--- config.mk ---
export PLATFORM = asap7
export DESIGN_NAME = cmp_search_flat
export DESIGN_NICKNAME = d
export VERILOG_FILES = /design/src/rtl/cmp_search_if.sv /design/src/rtl/cmp_search.sv /design/src/flat_wrapper.sv
export SDC_FILE = /design/constraint.sdc
export NUM_CORES = 1
export LEC_CHECK = 0
export BUFFER_PORTS_ARGS = -buffer_cell BUFx2_ASAP7_75t_R
export CAP_MARGIN = 20
export CORE_UTILIZATION = 35
export CORNER = WC
export DETAILED_ROUTE_END_ITERATION = 7
export PLACE_DENSITY_LB_ADDON = 0.3
export REMOVE_ABC_BUFFERS = 1
export SKIP_LAST_GASP = 1
export SYNTH_ARGS = -nofsm -noshare
export SYNTH_HDL_FRONTEND = slang
export SYNTH_SLANG_ARGS = --single-unit
export TNS_END_PERCENT = 10
--- constraint.sdc ---
# times in ps, capacitances in fF
create_clock -name clk -period 1790 [get_ports clk]
set_input_delay 358 -clock clk [delete_from_list [all_inputs] [get_ports clk]]
set_output_delay 358 -clock clk [all_outputs]
set_load 0.5 [all_outputs]
--- src/rtl/cmp_search_if.sv ---
// Operand/flag bundle between cmp_search and the magnitude comparator.
// The err line exists only when CMP_SEARCH_FLAG_CHECK_EN is defined.
interface cmp_search_if #(
  parameter int WIDTH = 8
);
  logic             start;
  logic [WIDTH-1:0] guess;
  logic             eq;
  logic             big_a;
  logic             big_b;
  logic             busy;
  logic             done;
  logic             found;
  logic [WIDTH-1:0] result;
  logic [WIDTH-1:0] steps;
`ifdef CMP_SEARCH_FLAG_CHECK_EN
  logic             err;
`endif

  modport master (
    input  start, eq, big_a, big_b,
    output guess, busy, done, found, result, steps
`ifdef CMP_SEARCH_FLAG_CHECK_EN
    , output err
`endif
  );

  modport slave (
    output start, eq, big_a, big_b,
    input  guess, busy, done, found, result, steps
`ifdef CMP_SEARCH_FLAG_CHECK_EN
    , input err
`endif
  );
endinterface

--- src/rtl/cmp_search.sv ---
// Binary-search controller driving a magnitude comparator to locate a hidden operand.
// Optional macro CMP_SEARCH_FLAG_CHECK_EN adds an err output for non-one-hot comparator flags.
module cmp_search #(
  parameter int WIDTH = 8
) (
  input logic          clk,
  input logic          rst,
  cmp_search_if.master bus
);

  localparam logic [1:0] S_IDLE   = 2'd0;
  localparam logic [1:0] S_CALC   = 2'd1;
  localparam logic [1:0] S_SAMPLE = 2'd2;
  localparam logic [1:0] S_DONE   = 2'd3;

  localparam logic signed [WIDTH+1:0] ONE_S = (WIDTH+2)'(1);

  logic [1:0]       state;
  logic [WIDTH:0]   lo;
  logic [WIDTH:0]   hi;
  logic [WIDTH-1:0] guess_r;
  logic [WIDTH-1:0] result_r;
  logic [WIDTH-1:0] steps_r;
  logic             found_r;

  // Floor midpoint of [lo, hi]; only called while lo <= hi, so the sum stays in range.
  function automatic logic [WIDTH-1:0] midpoint(input logic [WIDTH:0] l, input logic [WIDTH:0] h);
    logic [WIDTH:0] span;
    logic [WIDTH:0] mid;
    span = h - l;
    mid  = l + (span >> 1);
    return mid[WIDTH-1:0];
  endfunction

  // Bound updates are evaluated one bit wider and signed so hi = -1 and lo = 2^WIDTH compare correctly.
  logic signed [WIDTH+1:0] guess_s;
  logic signed [WIDTH+1:0] lo_s;
  logic signed [WIDTH+1:0] hi_s;
  logic signed [WIDTH+1:0] new_lo;
  logic signed [WIDTH+1:0] new_hi;
  logic                    take_a;
  logic                    exhausted;

  always_comb begin
    guess_s   = {2'b00, guess_r};
    lo_s      = {1'b0, lo};
    hi_s      = {1'b0, hi};
    take_a    = bus.big_a;
    new_lo    = take_a ? lo_s : (guess_s + ONE_S);
    new_hi    = take_a ? (guess_s - ONE_S) : hi_s;
    exhausted = (new_lo > new_hi);
  end

`ifdef CMP_SEARCH_FLAG_CHECK_EN
  logic err_r;
  logic flag_fault;

  always_comb begin
    flag_fault = !(({bus.eq, bus.big_a, bus.big_b} == 3'b100) ||
                   ({bus.eq, bus.big_a, bus.big_b} == 3'b010) ||
                   ({bus.eq, bus.big_a, bus.big_b} == 3'b001));
  end
`endif

  always_ff @(posedge clk) begin
    if (rst) begin
      state    <= S_IDLE;
      lo       <= '0;
      hi       <= '0;
      guess_r  <= '0;
      result_r <= '0;
      steps_r  <= '0;
      found_r  <= 1'b0;
`ifdef CMP_SEARCH_FLAG_CHECK_EN
      err_r    <= 1'b0;
`endif
    end else begin
      case (state)
        S_IDLE: begin
          if (bus.start) begin
            lo       <= '0;
            hi       <= {1'b0, {WIDTH{1'b1}}};
            steps_r  <= '0;
            found_r  <= 1'b0;
            result_r <= '0;
`ifdef CMP_SEARCH_FLAG_CHECK_EN
            err_r    <= 1'b0;
`endif
            state    <= S_CALC;
          end
        end

        S_CALC: begin
          guess_r <= midpoint(lo, hi);
          steps_r <= steps_r + 1'b1;
          state   <= S_SAMPLE;
        end

        // Comparator is combinational: flags reflect guess_r, which is stable this cycle.
        S_SAMPLE: begin
`ifdef CMP_SEARCH_FLAG_CHECK_EN
          if (flag_fault) begin
            err_r    <= 1'b1;
            found_r  <= 1'b0;
            result_r <= '0;
            state    <= S_DONE;
          end else
`endif
          if (bus.eq) begin
            found_r  <= 1'b1;
            result_r <= guess_r;
            state    <= S_DONE;
          end else begin
            lo <= new_lo[WIDTH:0];
            hi <= new_hi[WIDTH:0];
            if (exhausted) begin
              found_r <= 1'b0;
              state   <= S_DONE;
            end else begin
              state <= S_CALC;
            end
          end
        end

        S_DONE:  state <= S_IDLE;
        default: state <= S_IDLE;
      endcase
    end
  end

  assign bus.guess  = guess_r;
  assign bus.busy   = (state != S_IDLE);
  assign bus.done   = (state == S_DONE);
  assign bus.found  = found_r;
  assign bus.result = result_r;
  assign bus.steps  = steps_r;
`ifdef CMP_SEARCH_FLAG_CHECK_EN
  assign bus.err    = err_r;
`endif

endmodule

--- src/flat_wrapper.sv ---
// flat-port wrapper written by rule: the top's interface ports become plain ports
module cmp_search_flat 
#(
  parameter int WIDTH = 8
)
  (clk, rst, bus_start, bus_eq, bus_big_a, bus_big_b, bus_guess, bus_busy, bus_done, bus_found, bus_result, bus_steps);
  cmp_search_if #(.WIDTH(WIDTH)) bus_i ();
  input logic clk;
  input logic rst;
  input wire logic [$bits(bus_i.start)-1:0] bus_start;
  input wire logic [$bits(bus_i.eq)-1:0] bus_eq;
  input wire logic [$bits(bus_i.big_a)-1:0] bus_big_a;
  input wire logic [$bits(bus_i.big_b)-1:0] bus_big_b;
  output wire logic [$bits(bus_i.guess)-1:0] bus_guess;
  output wire logic [$bits(bus_i.busy)-1:0] bus_busy;
  output wire logic [$bits(bus_i.done)-1:0] bus_done;
  output wire logic [$bits(bus_i.found)-1:0] bus_found;
  output wire logic [$bits(bus_i.result)-1:0] bus_result;
  output wire logic [$bits(bus_i.steps)-1:0] bus_steps;
  assign bus_i.start = bus_start;
  assign bus_i.eq = bus_eq;
  assign bus_i.big_a = bus_big_a;
  assign bus_i.big_b = bus_big_b;
  assign bus_guess = bus_i.guess;
  assign bus_busy = bus_i.busy;
  assign bus_done = bus_i.done;
  assign bus_found = bus_i.found;
  assign bus_result = bus_i.result;
  assign bus_steps = bus_i.steps;
  cmp_search #(.WIDTH(WIDTH)) u_core (.clk(clk), .rst(rst), .bus(bus_i));
endmodule
--- asap7_excerpts/config.mk ---
# Excerpt of asap7/config.mk
# A value set with ?= is a default, which the design's own settings replace.
export DONT_USE_CELLS          = *x1p*_ASAP7* *xp*_ASAP7*
export DONT_USE_CELLS          += SDF* ICG*
export IO_PLACER_H             ?= M4
export IO_PLACER_V             ?= M5
export MIN_ROUTING_LAYER       ?= M2
export MIN_CLK_ROUTING_LAYER   ?= M4
export MAX_ROUTING_LAYER       ?= M7
--- asap7_excerpts/tech.lef ---
# Excerpt of asap7/lef/asap7_tech_1x_201209.lef
LAYER M1
  TYPE ROUTING ;
  DIRECTION VERTICAL ;
  PITCH 0.036 ;
  WIDTH 0.018 ;
END M1
LAYER M2
  TYPE ROUTING ;
  DIRECTION HORIZONTAL ;
  WIDTH 0.018 ;
  PITCH 0.045 0.036 ;
END M2
LAYER M3
  TYPE ROUTING ;
  DIRECTION VERTICAL ;
  PITCH 0.036 ;
  WIDTH 0.018 ;
END M3
LAYER M4
  TYPE ROUTING ;
  DIRECTION HORIZONTAL ;
  PITCH 0.048 ;
  WIDTH 0.024 ;
END M4
LAYER M5
  TYPE ROUTING ;
  DIRECTION VERTICAL ;
  PITCH 0.048 ;
  WIDTH 0.024 ;
END M5
LAYER M6
  TYPE ROUTING ;
  DIRECTION HORIZONTAL ;
  PITCH 0.064 ;
  WIDTH 0.032 ;
END M6
LAYER M7
  TYPE ROUTING ;
  DIRECTION VERTICAL ;
  PITCH 0.064 ;
  WIDTH 0.032 ;
  TYPE ROUTING ;
  DIRECTION VERTICAL ;
END M7
# Excerpt of asap7/lef/asap7sc7p5t_28_R_1x_220121a.lef
SITE asap7sc7p5t
  CLASS CORE ;
  SIZE 0.054 BY 0.270 ;
END asap7sc7p5t
--- asap7_excerpts/setRC.tcl ---
# Excerpt of asap7/setRC.tcl
# kohm/um and fF/um, for estimates until the routed wires are extracted.
set_layer_rc -layer M2 -resistance 4.62311E-02 -capacitance 1.84542E-01
set_layer_rc -layer M3 -resistance 3.63251E-02 -capacitance 1.53955E-01
set_layer_rc -layer M4 -resistance 2.03083E-02 -capacitance 1.89434E-01
set_layer_rc -layer M5 -resistance 1.93005E-02 -capacitance 1.71593E-01
set_layer_rc -layer M6 -resistance 1.18619E-02 -capacitance 1.76146E-01
set_layer_rc -layer M7 -resistance 1.25311E-02 -capacitance 1.47030E-01
set_wire_rc -signal -resistance 3.23151E-02 -capacitance 1.73323E-01
set_wire_rc -clock -resistance 5.13971E-02 -capacitance 1.44549E-01
--- asap7_excerpts/cells.lib ---
/* Parts of the Liberty data used for synthesis and timing (excerpt, values as in the source). It
   holds, for a selection of cell families, the type with the most instances after synthesis of run
   1. It also covers part of the worst setup path after synthesis of run 1. Delay tables are given
   for some arcs of that path. Of an arc's conditions, only those that set its delay on the path are
   kept. The other tables are samples, cut to their first index points. All files have the units and
   conditions of the first. Other cells, attributes and tables are omitted. */
/* asap7/lib/NLDM/asap7sc7p5t_INVBUF_RVT_SS_nldm_220122.lib.gz */
library (asap7sc7p5t_INVBUF_RVT_SS_nldm_211120) {
  delay_model : table_lookup;
  capacitive_load_unit (1,ff);
  leakage_power_unit : "1pW";
  time_unit : "1ps";
  voltage_unit : "1V";
  nom_temperature : 100;
  nom_voltage : 0.63;
  operating_conditions (PVT_0P63V_100C) {
    process : 1;
    temperature : 100;
    voltage : 0.63;
  }
  lu_table_template (delay_template_7x7_x1) {
    variable_1 : input_net_transition;
    variable_2 : total_output_net_capacitance;
  }
  cell (BUFx2_ASAP7_75t_R) {
    area : 0.0729;
    leakage_power () {
      value : 1885.9;
    }
    pin (Y) {
      direction : output;
      function : "A";
    }
    pin (A) {
      direction : input;
      capacitance : 0.5065;
    }
  }
  cell (INVx1_ASAP7_75t_R) {
    area : 0.04374;
    leakage_power () {
      value : 707.158;
    }
    pin (Y) {
      direction : output;
      function : "!A";
      timing () {
        related_pin : "A";
        timing_sense : negative_unate;
        timing_type : combinational;
        cell_fall (delay_template_7x7_x1) {
          index_1 ("5, 10, 20, 40, 80, 160, 320");
          index_2 ("0.72, 1.44, 2.88, 5.76, 11.52, 23.04, 46.08");
          values ( \
            "8.10077, 11.6397, 18.61, 32.5206, 60.4052, 116.053, 227.272", \
            "10.0385, 13.475, 20.5114, 34.4091, 62.2385, 117.783, 229.035", \
            "13.3213, 17.2632, 24.2587, 38.2193, 66.037, 121.527, 232.688", \
            "17.9629, 23.5335, 31.9242, 45.8725, 73.6283, 129.002, 240.03", \
            "24.2246, 32.2549, 44.0278, 61.344, 89.3587, 144.255, 254.776", \
            "32.7812, 43.8698, 60.0924, 84.6722, 119.795, 176.055, 286.655", \
            "43.8774, 59.4999, 82.2933, 116.631, 166.354, 236.966, 349.355" \
          );
        }
      }
    }
    pin (A) {
      direction : input;
      capacitance : 0.578766;
    }
  }
}
/* asap7/lib/NLDM/asap7sc7p5t_SEQ_RVT_SS_nldm_220123.lib */
library (asap7sc7p5t_SEQ_RVT_SS_nldm_220123) {
  power_lut_template (passive_power_template_7x1) {
    variable_1 : input_transition_time;
  }
  cell (DFFHQNx1_ASAP7_75t_R) {
    area : 0.2916;
    leakage_power () {
      value : 3148.24;
    }
    pin (QN) {
      direction : output;
      function : "IQN";
    }
    pin (CLK) {
      direction : input;
      capacitance : 0.446638;
      internal_power () {
        when : "(!D * !QN)";
        fall_power (passive_power_template_7x1) {
          index_1 ("5, 10, 20");
          values ( \
            "0.451302, 0.449199, 0.445102" \
          );
        }
      }
    }
    pin (D) {
      direction : input;
      capacitance : 0.524726;
    }
    ff (IQN,IQNN) {
      clocked_on : "CLK";
      next_state : "!D";
    }
  }
}
/* asap7/lib/NLDM/asap7sc7p5t_SIMPLE_RVT_SS_nldm_211120.lib.gz */
library (asap7sc7p5t_SIMPLE_RVT_SS_nldm_211120) {
  lu_table_template (delay_template_7x7_x1) {
    variable_1 : input_net_transition;
    variable_2 : total_output_net_capacitance;
  }
  power_lut_template (power_template_7x7_x1) {
    variable_1 : input_transition_time;
    variable_2 : total_output_net_capacitance;
  }
  cell (AND2x2_ASAP7_75t_R) {
    area : 0.08748;
    leakage_power () {
      value : 2258.46;
    }
    pin (Y) {
      direction : output;
      function : "(A * B)";
    }
    pin (A) {
      direction : input;
      capacitance : 0.447496;
    }
    pin (B) {
      direction : input;
      capacitance : 0.490388;
    }
  }
  cell (FAx1_ASAP7_75t_R) {
    area : 0.20412;
    pin (CON) {
      direction : output;
      function : "(!A * !B) + (!A * !CI) + (!B * !CI)";
      timing () {
        related_pin : "CI";
        timing_sense : negative_unate;
        timing_type : combinational;
        when : "(!A * B)";
        cell_rise (delay_template_7x7_x1) {
          index_1 ("5, 10, 20, 40, 80, 160, 320");
          index_2 ("0.72, 1.44, 2.88, 5.76, 11.52, 23.04, 46.08");
          values ( \
            "27.9516, 37.3704, 55.892, 92.704, 166.124, 312.832, 606.115", \
            "29.31, 38.8267, 57.3897, 94.336, 167.778, 314.371, 607.774", \
            "32.0129, 41.5366, 60.1928, 97.097, 170.549, 317.345, 610.632", \
            "38.159, 47.5405, 66.3862, 103.154, 176.615, 323.43, 616.578", \
            "48.9991, 60.1423, 78.7871, 115.905, 189.378, 335.944, 628.896", \
            "62.8874, 77.562, 102.234, 142.413, 215.432, 362.049, 653.64", \
            "81.2644, 100.136, 133.055, 185.991, 268.186, 413.807, 706.208" \
          );
        }
      }
    }
    pin (SN) {
      direction : output;
      function : "(A * B * !CI) + (A * !B * CI) + (!A * B * CI) + (!A * !B * !CI)";
    }
    pin (A) {
      direction : input;
      capacitance : 1.68142;
    }
    pin (B) {
      direction : input;
      capacitance : 1.83977;
    }
    pin (CI) {
      direction : input;
      capacitance : 1.3961;
    }
  }
  cell (XNOR2x2_ASAP7_75t_R) {
    area : 0.16038;
    leakage_power () {
      value : 3279.96;
    }
    pin (Y) {
      direction : output;
      function : "(A * B) + (!A * !B)";
      internal_power () {
        related_pin : "B";
        when : "!A";
        rise_power (power_template_7x7_x1) {
          index_1 ("5, 10, 20");
          index_2 ("1.44, 2.88, 5.76");
          values ( \
            "0.379542, 0.384957, 0.390199", \
            "0.376069, 0.38137, 0.386632", \
            "0.372643, 0.377975, 0.383263" \
          );
        }
      }
    }
    pin (A) {
      direction : input;
      capacitance : 0.902191;
    }
    pin (B) {
      direction : input;
      capacitance : 0.858791;
    }
  }
}
### Cells and area after synthesis of run 1, for the excerpt's cell types

Instances and area
* INVx1: count 56, total area 2.449 um^2
* DFFHQNx1: count 45, total area 13.122 um^2
* AND2x2: count 32, total area 2.799 um^2
* BUFx2: count 31, total area 2.260 um^2
* XNOR2x2: count 27, total area 4.330 um^2
* FAx1: count 7, total area 1.429 um^2
* types not in the excerpt (31): count 205, total area 23.182 um^2
* all cells: count 403, total area 49.572 um^2

### Worst setup path after synthesis of run 1, arc by arc

No wires, ideal clock.

* path kind: register to register
* clock arrival at the launching flip-flop: 0.0 ps

Arc by arc
* DFFHQNx1: timing arc CLK -> QN, transitions rise -> rise, input transition 0.0 ps, load capacitance 2.61 fF, cell delay 84.9 ps
* INVx1: timing arc A -> Y, transitions rise -> fall, input transition 55.2 ps, load capacitance 1.80 fF, cell delay 29.3 ps
* AND2x2: timing arc A -> Y, transitions fall -> fall, input transition 31.1 ps, load capacitance 1.40 fF, cell delay 38.9 ps
* FAx1: timing arc CI -> CON, transitions fall -> rise, input transition 16.1 ps, load capacitance 1.97 fF, cell delay 47.3 ps
* FAx1: timing arc CI -> SN, transitions rise -> fall, input transition 91.3 ps, load capacitance 1.84 fF, cell delay 115.6 ps
* FAx1: timing arc B -> CON, transitions fall -> rise, input transition 78.9 ps, load capacitance 0.58 fF, cell delay 50.0 ps
* INVx1: timing arc A -> Y, transitions rise -> fall, input transition 64.0 ps, load capacitance 2.44 fF, cell delay 36.0 ps
* MAJx2: timing arc B -> Y, transitions fall -> fall, input transition 39.0 ps, load capacitance 0.88 fF, cell delay 51.0 ps
* MAJx2: timing arc C -> Y, transitions fall -> fall, input transition 18.5 ps, load capacitance 2.28 fF, cell delay 48.3 ps
* MAJx2: timing arc C -> Y, transitions fall -> fall, input transition 23.4 ps, load capacitance 0.88 fF, cell delay 44.4 ps
* MAJx2: timing arc C -> Y, transitions fall -> fall, input transition 18.5 ps, load capacitance 1.40 fF, cell delay 45.0 ps
* FAx1: timing arc CI -> CON, transitions fall -> rise, input transition 19.7 ps, load capacitance 0.86 fF, cell delay 33.8 ps
* XNOR2x2: timing arc B -> Y, transitions rise -> fall, input transition 65.6 ps, load capacitance 0.90 fF, cell delay 64.2 ps
* XNOR2x2: timing arc A -> Y, transitions fall -> rise, input transition 16.8 ps, load capacitance 0.86 fF, cell delay 44.4 ps
* XNOR2x2: timing arc B -> Y, transitions rise -> fall, input transition 15.8 ps, load capacitance 0.88 fF, cell delay 52.5 ps
* AOI21x1: timing arc A2 -> Y, transitions fall -> rise, input transition 16.1 ps, load capacitance 0.52 fF, cell delay 16.5 ps

* data arrival time: 802.2 ps
* data required time: 1760.0 ps
* path slack: 957.8 ps

==> run summary, run 1 <==
Synthesized instance count -> 403
Rows -> 43
Via count of the first global-routing pass -> 3158
Outcome -> complete, no violations
Largest area contributor in the netlist -> DFFHQNx1
FF+latch count, synth -> 45
Hold buffers post-CTS -> 0
First-pass GRT wire length -> 1570 um
TritonRoute pass-1 iters -> 3
R2R Setup Slk -> 888 ps
Power density over the cells -> 1220 nW/um^2
Setup violators final -> 0
Detailed Place HPWL -> 732 um
Crit Path Max Fanout -> 4
CTS root buf -> BUFx4
Initial Util -> 36.1%
Worst-margin pin slew -> 218 ps
Die H -> 13.9 um
RD Place Congestion -> 0.552
Crit start category -> flip-flop
Count of different cell masters after synthesis -> 37
Worst Path Class, Setup -> flip-flop to flip-flop
Fmax -> 1.11 GHz
Clk buf depth -> 2
Largest net degree at the start of global routing -> 35
Post-CTS setup buffer count -> 0
Worst hold path class -> flip-flop to flip-flop
Post-Route Skew -> 5.99 ps
Ys Warns -> 1
DRC viols -> 0
Min Hold Slack -> 92.7 ps
Iter 0 DRT Violations -> 58
Synthesized area -> 49.6 um^2
Setup TNS -> 0 ps
CTS tree -> done
Sink Count -> 45
Register area share after synthesis -> 26.5%
Post-cts gate resize count -> 0
Slew Limit Fails -> 0
Unrepaired setup endpoints after global routing -> no
Synthesis-to-finish area growth -> 5.59%
Slew margin rel. -> 31.9%
Max-cap violations -> 0
Core Box Area -> 137 um^2
Via-to-Cell Ratio -> 6.89
CTS H-tree lvls -> 2
WP data required -> 1851 ps
Clock latency on the worst-skew pair -> 83 ps
Synth top area cells -> DFFHQNx1 26%, XNOR2x2 8.7%, AND2x2 5.6%, INVx1 4.9%, AO21x1 4.8%
Vias -> 3405
Setup crit end kind -> flip-flop
Syn avg cell area -> 0.123 um^2
IO Port Bufs -> 31
Chip Width -> 13.9 um
Grt ovf -> 0
Clk slew on worst S/H paths -> 38 ps
Share of cells above drive strength 1 -> 36.8%
VDD IR max -> 0.369 mV
Fin crit period -> 902 ps
Die area -> 193 um^2
Routed WL -> 998 um
Fin nets -> 420
Final Hold Viols -> 0
Arrival time worst endpoint -> 963 ps
IO Pins -> 33
Total CTS buffers -> 5
Leakage -> 650 nW
DRT antenna net count -> 0
Total GRT Usage -> 6.33%
Top cell type's share of synthesized area -> 26.5%
Avg WL per Cell -> 2.02 um
Fin crit share -> 50.4%
Ant. Diodes -> 0
-- state kept, by name, summed over array words and instances, names as in the netlist --
name and flops:
u_core.bus.steps 8, u_core.bus.found 1, u_core.bus.result 8, u_core.lo 9
u_core.state 2, u_core.bus.guess 8, u_core.hi 9
-- placed cells by master (no fill, tap or decap), types with 3 or more instances in the layout --
cell,count
INVx1,56
XOR2x2,5
DFFHQNx1,45
OA21x2,11
OR2x2,7
NOR2x1,16
OR4x1,7
AND3x1,9
NOR3x1,3
OAI21x1,7
NAND2x1,18
AO221x1,4
BUFx4,5
OAI22x1,16
XNOR2x2,27
AND2x2,32
FAx1,7
OA211x2,11
BUFx2,33
AO21x1,27
MAJx2,11
OA31x2,3
AOI21x1,10
OR3x1,16
XNOR2x1,3
-- cells in the mapped netlist --
| library cell | count |
|---|---|
| AOI211x1 | 2 |
| NOR3x1 | 3 |
| XOR2x2 | 5 |
| AO221x1 | 4 |
| AO32x1 | 2 |
| OR3x1 | 16 |
| MAJx2 | 11 |
| OA221x2 | 1 |
| XNOR2x2 | 27 |
| BUFx6f | 4 |
| NAND2x1 | 18 |
| AO22x1 | 2 |
| NAND3x1 | 1 |
| AOI221x1 | 1 |
| AO31x2 | 1 |
| AO221x2 | 1 |
| OR5x1 | 1 |
| AND2x2 | 32 |
| AND5x1 | 2 |
| BUFx2 | 31 |
| OAI21x1 | 7 |
| AOI21x1 | 10 |
| XNOR2x1 | 3 |
| INVx1 | 56 |
| OA211x2 | 11 |
| FAx1 | 7 |
| OR4x1 | 7 |
| OA31x2 | 3 |
| AO21x1 | 27 |
| AND4x1 | 2 |
| OR2x2 | 7 |
| AND3x1 | 9 |
| OAI22x1 | 16 |
| OA21x2 | 11 |
| DFFHQNx1 | 45 |
| NOR2x1 | 16 |
| AOI22x1 | 1 |
-- routing by layer --
layer | track usage [%] | vias up | routed length [um]
M7 | 0 | - | 0
M6 | 0 | 0 | 0
M5 | 0.813 | 0 | 10
M4 | 1.85 | 17 | 73
M3 | 12.3 | 162 | 473
M2 | 15.7 | 1899 | 441
M1 | - | 1327 | -
-- area by class of cell --
type,count,area (um^2)
Timing Repair Buffer,32,2.33
Clock inverter,1,0.0729
Inverter,56,2.45
Sequential cell,45,13.1
Tap cell,86,2.51
Multi-Input combinational cell,267,31.2
Fill cell,710,85.0
Clock buffer,7,0.700
-- critical path, cell delays in order, from the launching register on --
cell	delay [ps]
DFFHQNx1	101
INVx1	33
AND2x2	41
FAx1	56
FAx1	133
FAx1	59
INVx1	42
MAJx2	54
MAJx2	51
MAJx2	46
MAJx2	47
FAx1	36
XNOR2x2	65
XNOR2x2	45
XNOR2x2	53
AOI21x1	17
-- stage by stage --
step	instance area [um^2]	std cells	util (%)	total power [mW]	worst slack, ps
5_1_grt	52.3	494	38.1	0.0665	849
6_report	52.3	494	38.1	0.0641	888
3_5_place_dp	51.6	486	37.6	0.0520	845
3_3_place_gp	51.6	486	37.6	0.0519	846
2_1_floorplan	46.7	368	-	0.0481	957
4_1_cts	52.3	494	38.1	0.0644	882
-- power breakdown --
part	internal, mW	leakage, nW	switching (mW)	total (mW)
sequential	0.0251	118	0.00274	0.0280
combinational	0.0116	520	0.0110	0.0231
clock	0.00536	12.1	0.00759	0.0130
total	0.0421	650	0.0213	0.0641
-- final timing paths --
check,startpoint,to,cells after the start
setup reg to reg,u_core.lo[0],u_core.bus.guess[7],15
hold reg to reg,u_core.bus.steps[6],u_core.bus.steps[6],1
hold / removal,u_core.bus.steps[6],u_core.bus.steps[6],1
setup / recovery,u_core.lo[0],u_core.bus.guess[7],15
-- cells by family after synthesis --
family / count (synthesis) / synth area share, %
AND/OR/NAND/NOR: 114 / 21.1
AO/OA/AOI/OAI: 100 / 24.5
buffers and inverters: 91 / 10.7
flip-flops: 45 / 26.5
XOR/XNOR: 35 / 11.4
adder cells (fa/ha/maj): 18 / 5.79
No activity file was read; power rests on OpenSTA's default activity.
==> inputs of run 2 (changes only) <==
==> constraint.sdc (replaced) <==
# times in ps, capacitances in fF
create_clock -name clk -period 930 [get_ports clk]
set_input_delay 186 -clock clk [delete_from_list [all_inputs] [get_ports clk]]
set_output_delay 186 -clock clk [all_outputs]
set_load 0.5 [all_outputs]
==> run 2 against run 1 <==
Compared with the run above: fmax up 1.7%; register-to-register slack worse by 840 ps; non-clock buffer count up 2; sequential share of layout area down 0.15 points; combinational power up 91%; clock power up 120%; first-iteration DRC count up 8.6%; clock skew down 0.45 ps; core utilization up 0.22 points; critical path type unchanged.
==> run summary, run 2 (same netlist as run 1, synthesis figures left out) <==
Worst hold path class -> flip-flop to flip-flop
Clock latency on the worst-skew pair -> 85 ps (+2 ps)
Fin crit share -> 95.3% (+45 points)
Die area -> 193 um^2 (unchanged)
Unrepaired setup endpoints after global routing -> no
Clk pwr share -> 22.8% (+2.6 points)
Avg WL per Cell -> 2.00 um (-0.80%)
Commonest non-fill, non-tap cell in the layout -> INVx1
Initial Util -> 36.1% (unchanged)
Fmax -> 1.13 GHz (+1.7%)
P_sw -> 42.0 uW (+97%)
Hold buffers post-CTS -> 0 (unchanged)
Setup violators final -> 0 (unchanged)
Via count of the first global-routing pass -> 3179 (+0.66%)
Crit Path Max Fanout -> 4 (unchanged)
Routed wl M4 -> 58 um (-21%)
Worst-margin pin slew -> 214 ps (-3.89 ps)
Clk buf depth -> 2 (unchanged)
WL M3 -> 472 um (-0.21%)
Vias -> 3368 (-1.1%)
IO Pins -> 33 (unchanged)
Total CTS buffers -> 5 (unchanged)
Worst path cell trace -> INVx1 > AND2x2 > FAx1 > INVx1 > MAJx2 > NAND2x1 > OA21x2 > INVx1 > FAx1 > INVx1 > MAJx2 > MAJx2 > MAJx2 > FAx1 > XNOR2x2 > XNOR2x2 > XNOR2x2 > AOI21x1
VDD IR max -> 0.778 mV (+110%)
Sink Count -> 45 (unchanged)
Wl on M2 -> 455 um (+3.2%)
Slew Limit Fails -> 0 (unchanged)
Dpl cells -> 488 (+0.41%)
Internal Power -> 83.9 uW (+99%)
Fin crit period -> 887 ps (-15.5 ps)
Total chip power -> 127 uW (+98%)
RD Place Congestion -> 0.555 (+0.65%)
Power density over the cells -> 2400 nW/um^2 (+96%)
Routed WL -> 994 um (-0.40%)
Fin nets -> 422 (+0.48%)
Pre-CTS setup slack -> 44.4 ps (-800 ps)
Clk slew on worst S/H paths -> 41 ps (+3 ps)
Setup crit end kind -> flip-flop
Fin cells -> 496 (+0.40%)
Worst path bufs/invs -> 4 (+2)
Post-Route Skew -> 5.54 ps (-0.454 ps)
Iter 0 DRT Violations -> 63 (+8.6%)
Max-cap violations -> 0 (unchanged)
Min Hold Slack -> 92.8 ps (+0.0901 ps)
Slew margin rel. -> 33.2% (+1.2 points)
Leakage -> 657 nW (+0.99%)
Chip Width -> 13.9 um (unchanged)
IO Port Bufs -> 31 (unchanged)
Largest net degree at the start of global routing -> 28 (-20%)
DRT antenna net count -> 0 (unchanged)
Final WS setup -> 43.5 ps (-844 ps)
Slowest CP cell -> DFFHQNx1
Rows -> 43 (unchanged)
Post-CTS setup buffer count -> 0 (unchanged)
Outcome -> complete, no violations
DRC viols -> 0 (unchanged)
TritonRoute pass-1 iters -> 3 (unchanged)
First-pass GRT wire length -> 1580 um (+0.57%)
CTS H-tree lvls -> 2 (unchanged)
Detailed Place HPWL -> 750 um (+2.5%)
Ant. Diodes -> 0 (unchanged)
Commonest non-fill, non-tap cells in the layout -> 56 x INVx1, 45 x DFFHQNx1, 34 x BUFx2
Setup TNS -> 0 ps (unchanged)
Combinational share of power -> 34.9% (-1.2 points)
Share of cells above drive strength 1 -> 37.1% (+0.31 points)
Via-to-Cell Ratio -> 6.79 (-1.5%)
Core Box Area -> 137 um^2 (unchanged)
WP data required -> 993 ps (-858 ps)
R2R Setup Slk -> 43 ps (-844 ps)
Post-cts gate resize count -> 0 (unchanged)
Total GRT Usage -> 6.40% (+0.074 points)
Arrival time worst endpoint -> 950 ps (-13 ps)
Synthesis-to-finish area growth -> 6.21%
CTS root buf -> BUFx4
Worst Path Class, Setup -> flip-flop to flip-flop
Grt ovf -> 0 (unchanged)
CTS tree -> done
Delay-heaviest family, CP -> adder cells
Slowest stage delay, CP -> 101 ps (-32 ps)
Die H -> 13.9 um (unchanged)
Register share of total power -> 42.4% (-1.3 points)
Switching Share -> 33.2% (-0.11 points)
Crit start category -> flip-flop
Final Hold Viols -> 0 (unchanged)
Leading registers by flop count -> u_core.hi: 9 flops, u_core.lo: 9 flops
==> run 2: cell count changes in the layout (fill, tap and decap cells not counted), sizes merged <==
cell,previous run,this run
BUF,39,41
==> run 2: path summary, 6_finish.rpt <==
kind                            start                   to  cells past startpoint
hold reg to reg   u_core.bus.steps[6]  u_core.bus.steps[6]                      1
hold / removal    u_core.bus.steps[6]  u_core.bus.steps[6]                      1
setup / recovery         u_core.lo[0]  u_core.bus.guess[7]                     18
setup reg to reg         u_core.lo[0]  u_core.bus.guess[7]                     18
==> run 2: cell type report <==
cell class / count / area (um^2)
Clock buffer: 7 / 0.831
Clock inverter: 1 / 0.102
Fill cell: 715 / 84.7
Inverter: 56 / 2.45
Multi-Input combinational cell: 267 / 31.2
Sequential cell: 45 / 13.1
Tap cell: 86 / 2.51
Timing Repair Buffer: 34 / 2.48
==> run 2: worst register-to-register path, stage delays in order, from the launching register on <==
cell and delay (ps):
DFFHQNx1 101, INVx1 31, AND2x2 40, FAx1 55, INVx1 30, MAJx2 51, NAND2x1 18, OA21x2 33
INVx1 16, FAx1 87, INVx1 33, MAJx2 58, MAJx2 47, MAJx2 47, FAx1 37, XNOR2x2 66
XNOR2x2 45, XNOR2x2 53, AOI21x1 17
==> run 2: power groups by stage <==
stage | Combinational (mW) | Sequential, mW | Clock [mW]
final | 0.0441 | 0.0536 | 0.0288
after global routing | 0.0463 | 0.0539 | 0.0309
after CTS | 0.0442 | 0.0536 | 0.0292
after detailed placement | 0.0441 | 0.0556 | 0
after global placement | 0.0439 | 0.0555 | 0
after floorplan | 0.0374 | 0.0545 | 0
==> run 2: per-stage QoR <==
step / instance area [um^2] / util [%]
2_1_floorplan: 46.7 / -
3_3_place_gp: 51.7 / 37.7
3_5_place_dp: 51.7 / 37.7
4_1_cts: 52.6 / 38.3
5_1_grt: 52.6 / 38.3
6_report: 52.6 / 38.3
==> run 2: layer usage <==
metal	vias up	share of wire, %	global-route usage (%)
M1	1330	-	-
M2	1890	46	15.7
M3	133	47	12.6
M4	15	5.8	1.81
M5	0	0.80	0.920
M6	0	0	0
M7	-	0	0
==> inputs of run 3 (changes only) <==
--- a/config.mk
+++ b/config.mk
@@ -10,7 +10,7 @@
 export CORE_UTILIZATION = 35
 export CORNER = WC
 export DETAILED_ROUTE_END_ITERATION = 7
-export PLACE_DENSITY_LB_ADDON = 0.3
+export PLACE_DENSITY_LB_ADDON = 0.2
 export REMOVE_ABC_BUFFERS = 1
 export SKIP_LAST_GASP = 1
 export SYNTH_ARGS = -nofsm -noshare
==> run 3 against run 2 <==
Compared with the run above: count of clock-buffer cells in the layout is 1 lower; clock power is 11% lower; non-clock buffer count stayed put; clock skew is 1.2 ps higher; sequential cell count stayed put; final cell count stayed put; critical path type unchanged; wire length is 3.9% higher; hold slack worse by 2.6 ps; largest cell class unchanged; sequential power hardly changed.
==> run summary, run 3 (same netlist as run 1, synthesis figures left out) <==
FILL cells -> 714 (-0.14%)
DRC viols -> 0 (unchanged)
Fin cells -> 496 (unchanged)
Setup crit end kind -> flip-flop
DRT antenna net count -> 0 (unchanged)
End-of-flow core utilization -> 38.2% (-0.13 points)
Via-to-Cell Ratio -> 6.86 (+0.98%)
Final WS setup -> 50.4 ps (+6.95 ps)
Commonest non-fill, non-tap cell in the layout -> INVx1
Post-CTS setup buffer count -> 0 (unchanged)
Iter 0 DRT Violations -> 46 (-27%)
Sink Count -> 45 (unchanged)
Hold buffers post-CTS -> 0 (unchanged)
Core Box Area -> 137 um^2 (unchanged)
Fin crit share -> 94.6% (-0.75 points)
Total chip power -> 123 uW (-2.5%)
Setup TNS -> 0 ps (unchanged)
CTS root buf -> BUFx4
WP data required -> 993 ps (about the same)
Clock latency on the worst-skew pair -> 86 ps (about the same)
Fin crit period -> 880 ps (-6.95 ps)
Critical Path End -> u_core.bus.guess[7]
CTS tree -> done
Post-Route Skew -> 6.76 ps (+1.22 ps)
Min Hold Slack -> 90.1 ps (-2.61 ps)
Outcome -> complete, no violations
IO Pins -> 33 (unchanged)
Commonest non-fill, non-tap cells in the layout -> 56 x INVx1, 45 x DFFHQNx1, 35 x BUFx2
Crit start category -> flip-flop
First-pass GRT wire length -> 1620 um (+2.7%)
TritonRoute pass-1 iters -> 3 (unchanged)
Arrival time worst endpoint -> 943 ps (-7 ps)
Die area -> 193 um^2 (unchanged)
RR Endpoint -> u_core.bus.guess[7]
Post-DP Area -> 51.7 um^2 (unchanged)
Slew Limit Fails -> 0 (unchanged)
Clk slew on worst S/H paths -> 43 ps (+2 ps)
Pre-CTS setup slack -> 51.1 ps (+6.69 ps)
Vias -> 3401 (+0.98%)
Dpl cells -> 488 (unchanged)
Detailed Place HPWL -> 770 um (+2.7%)
Critical path startpoint -> u_core.lo[0]
Grt ovf -> 0 (unchanged)
Leading registers by flop count -> u_core.hi: 9 flops, u_core.lo: 9 flops
Clk buf depth -> 2 (unchanged)
Chip Width -> 13.9 um (unchanged)
IO Port Bufs -> 31 (unchanged)
Crit Path Max Fanout -> 4 (unchanged)
DR top layer -> M5
Synthesis-to-finish area growth -> 5.85%
Routed wl M4 -> 65 um (+12%)
Worst Path Class, Setup -> flip-flop to flip-flop
RR Startpoint -> u_core.lo[0]
Wl on M2 -> 459 um (+0.88%)
RD Place Congestion -> 0.536 (-3.6%)
Worst-margin pin slew -> 228 ps (+14.3 ps)
Avg WL per Cell -> 2.08 um (+3.9%)
Ant. Diodes -> 0 (unchanged)
Slew margin rel. -> 28.7% (-4.5 points)
Share of cells above drive strength 1 -> 37.1% (unchanged)
Post-cts gate resize count -> 0 (unchanged)
R2R cell count -> 18 (unchanged)
VDD IR max -> 0.634 mV (-18%)
Initial Util -> 36.1% (unchanged)
Max-cap violations -> 0 (unchanged)
Total GRT Usage -> 6.64% (+0.23 points)
Routed WL -> 1030 um (+3.9%)
Power density over the cells -> 2350 nW/um^2 (-2.1%)
Largest net degree at the start of global routing -> 29 (+3.6%)
Setup violators final -> 0 (unchanged)
Rows -> 43 (unchanged)
Final Hold Viols -> 0 (unchanged)
WL M3 -> 497 um (+5.3%)
Via count of the first global-routing pass -> 3164 (-0.47%)
Worst hold path class -> flip-flop to flip-flop
Total CTS buffers -> 5 (unchanged)
Fmax -> 1.14 GHz (+0.79%)
Leakage -> 652 nW (-0.63%)
Unrepaired setup endpoints after global routing -> no
R2R Setup Slk -> 50 ps (+7 ps)
Fin nets -> 422 (unchanged)
CTS H-tree lvls -> 2 (unchanged)
Post-route cell area -> 52.5 um^2 (-0.33%)
Die H -> 13.9 um (unchanged)
-- run 3: area by class of cell --
cell class | instances | area (um^2) | share of cell area, %
Clock buffer | 6 | 0.583 | 1.11
Clock inverter | 2 | 0.175 | 0.333
Inverter | 56 | 2.45 | 4.67
Multi-Input combinational cell | 267 | 31.2 | 59.4
Sequential cell | 45 | 13.1 | 25.0
Tap cell | 86 | 2.51 | 4.78
Timing Repair Buffer | 34 | 2.48 | 4.72
-- run 3: worst max-delay path: stages, from the launching register on --
cell and delay [ps]:
DFFHQNx1 102, INVx1 32, AND2x2 41, FAx1 54, INVx1 29, MAJx2 50, NAND2x1 17, OA21x2 33
INVx1 16, FAx1 81, INVx1 31, MAJx2 57, MAJx2 46, MAJx2 46, FAx1 39, XNOR2x2 66
XNOR2x2 45, XNOR2x2 53, AOI21x1 17
-- run 3: where the power goes --
part / switching (mW) / internal (mW) / total [mW]
Clock: 0.0162 / 0.00940 / 0.0256
Sequential: 0.00528 / 0.0483 / 0.0537
Combinational: 0.0213 / 0.0223 / 0.0441
-- run 3: worst min-delay path by stage --
stage / from / end / slack (ps) / cells past startpoint
after global routing: u_core.bus.steps[6] / u_core.bus.steps[6] / 96 / 1
after CTS: u_core.bus.steps[6] / u_core.bus.steps[6] / 91 / 1
after detailed placement: u_core.bus.steps[6] / u_core.bus.steps[6] / 90 / 1
final: u_core.bus.steps[6] / u_core.bus.steps[6] / 90 / 1
after floorplan: u_core.bus.steps[6] / u_core.bus.steps[6] / 86 / 1
after global placement: u_core.bus.steps[6] / u_core.bus.steps[6] / 90 / 1
-- run 3: per-layer routing --
layer  GRT usage, %  vias to the layer above
M2             16.0                     1912
M6                0                        0
M1                -                     1332
M4             1.66                       18
M3             13.5                      139
M5            0.963                        0
M7                0                        -
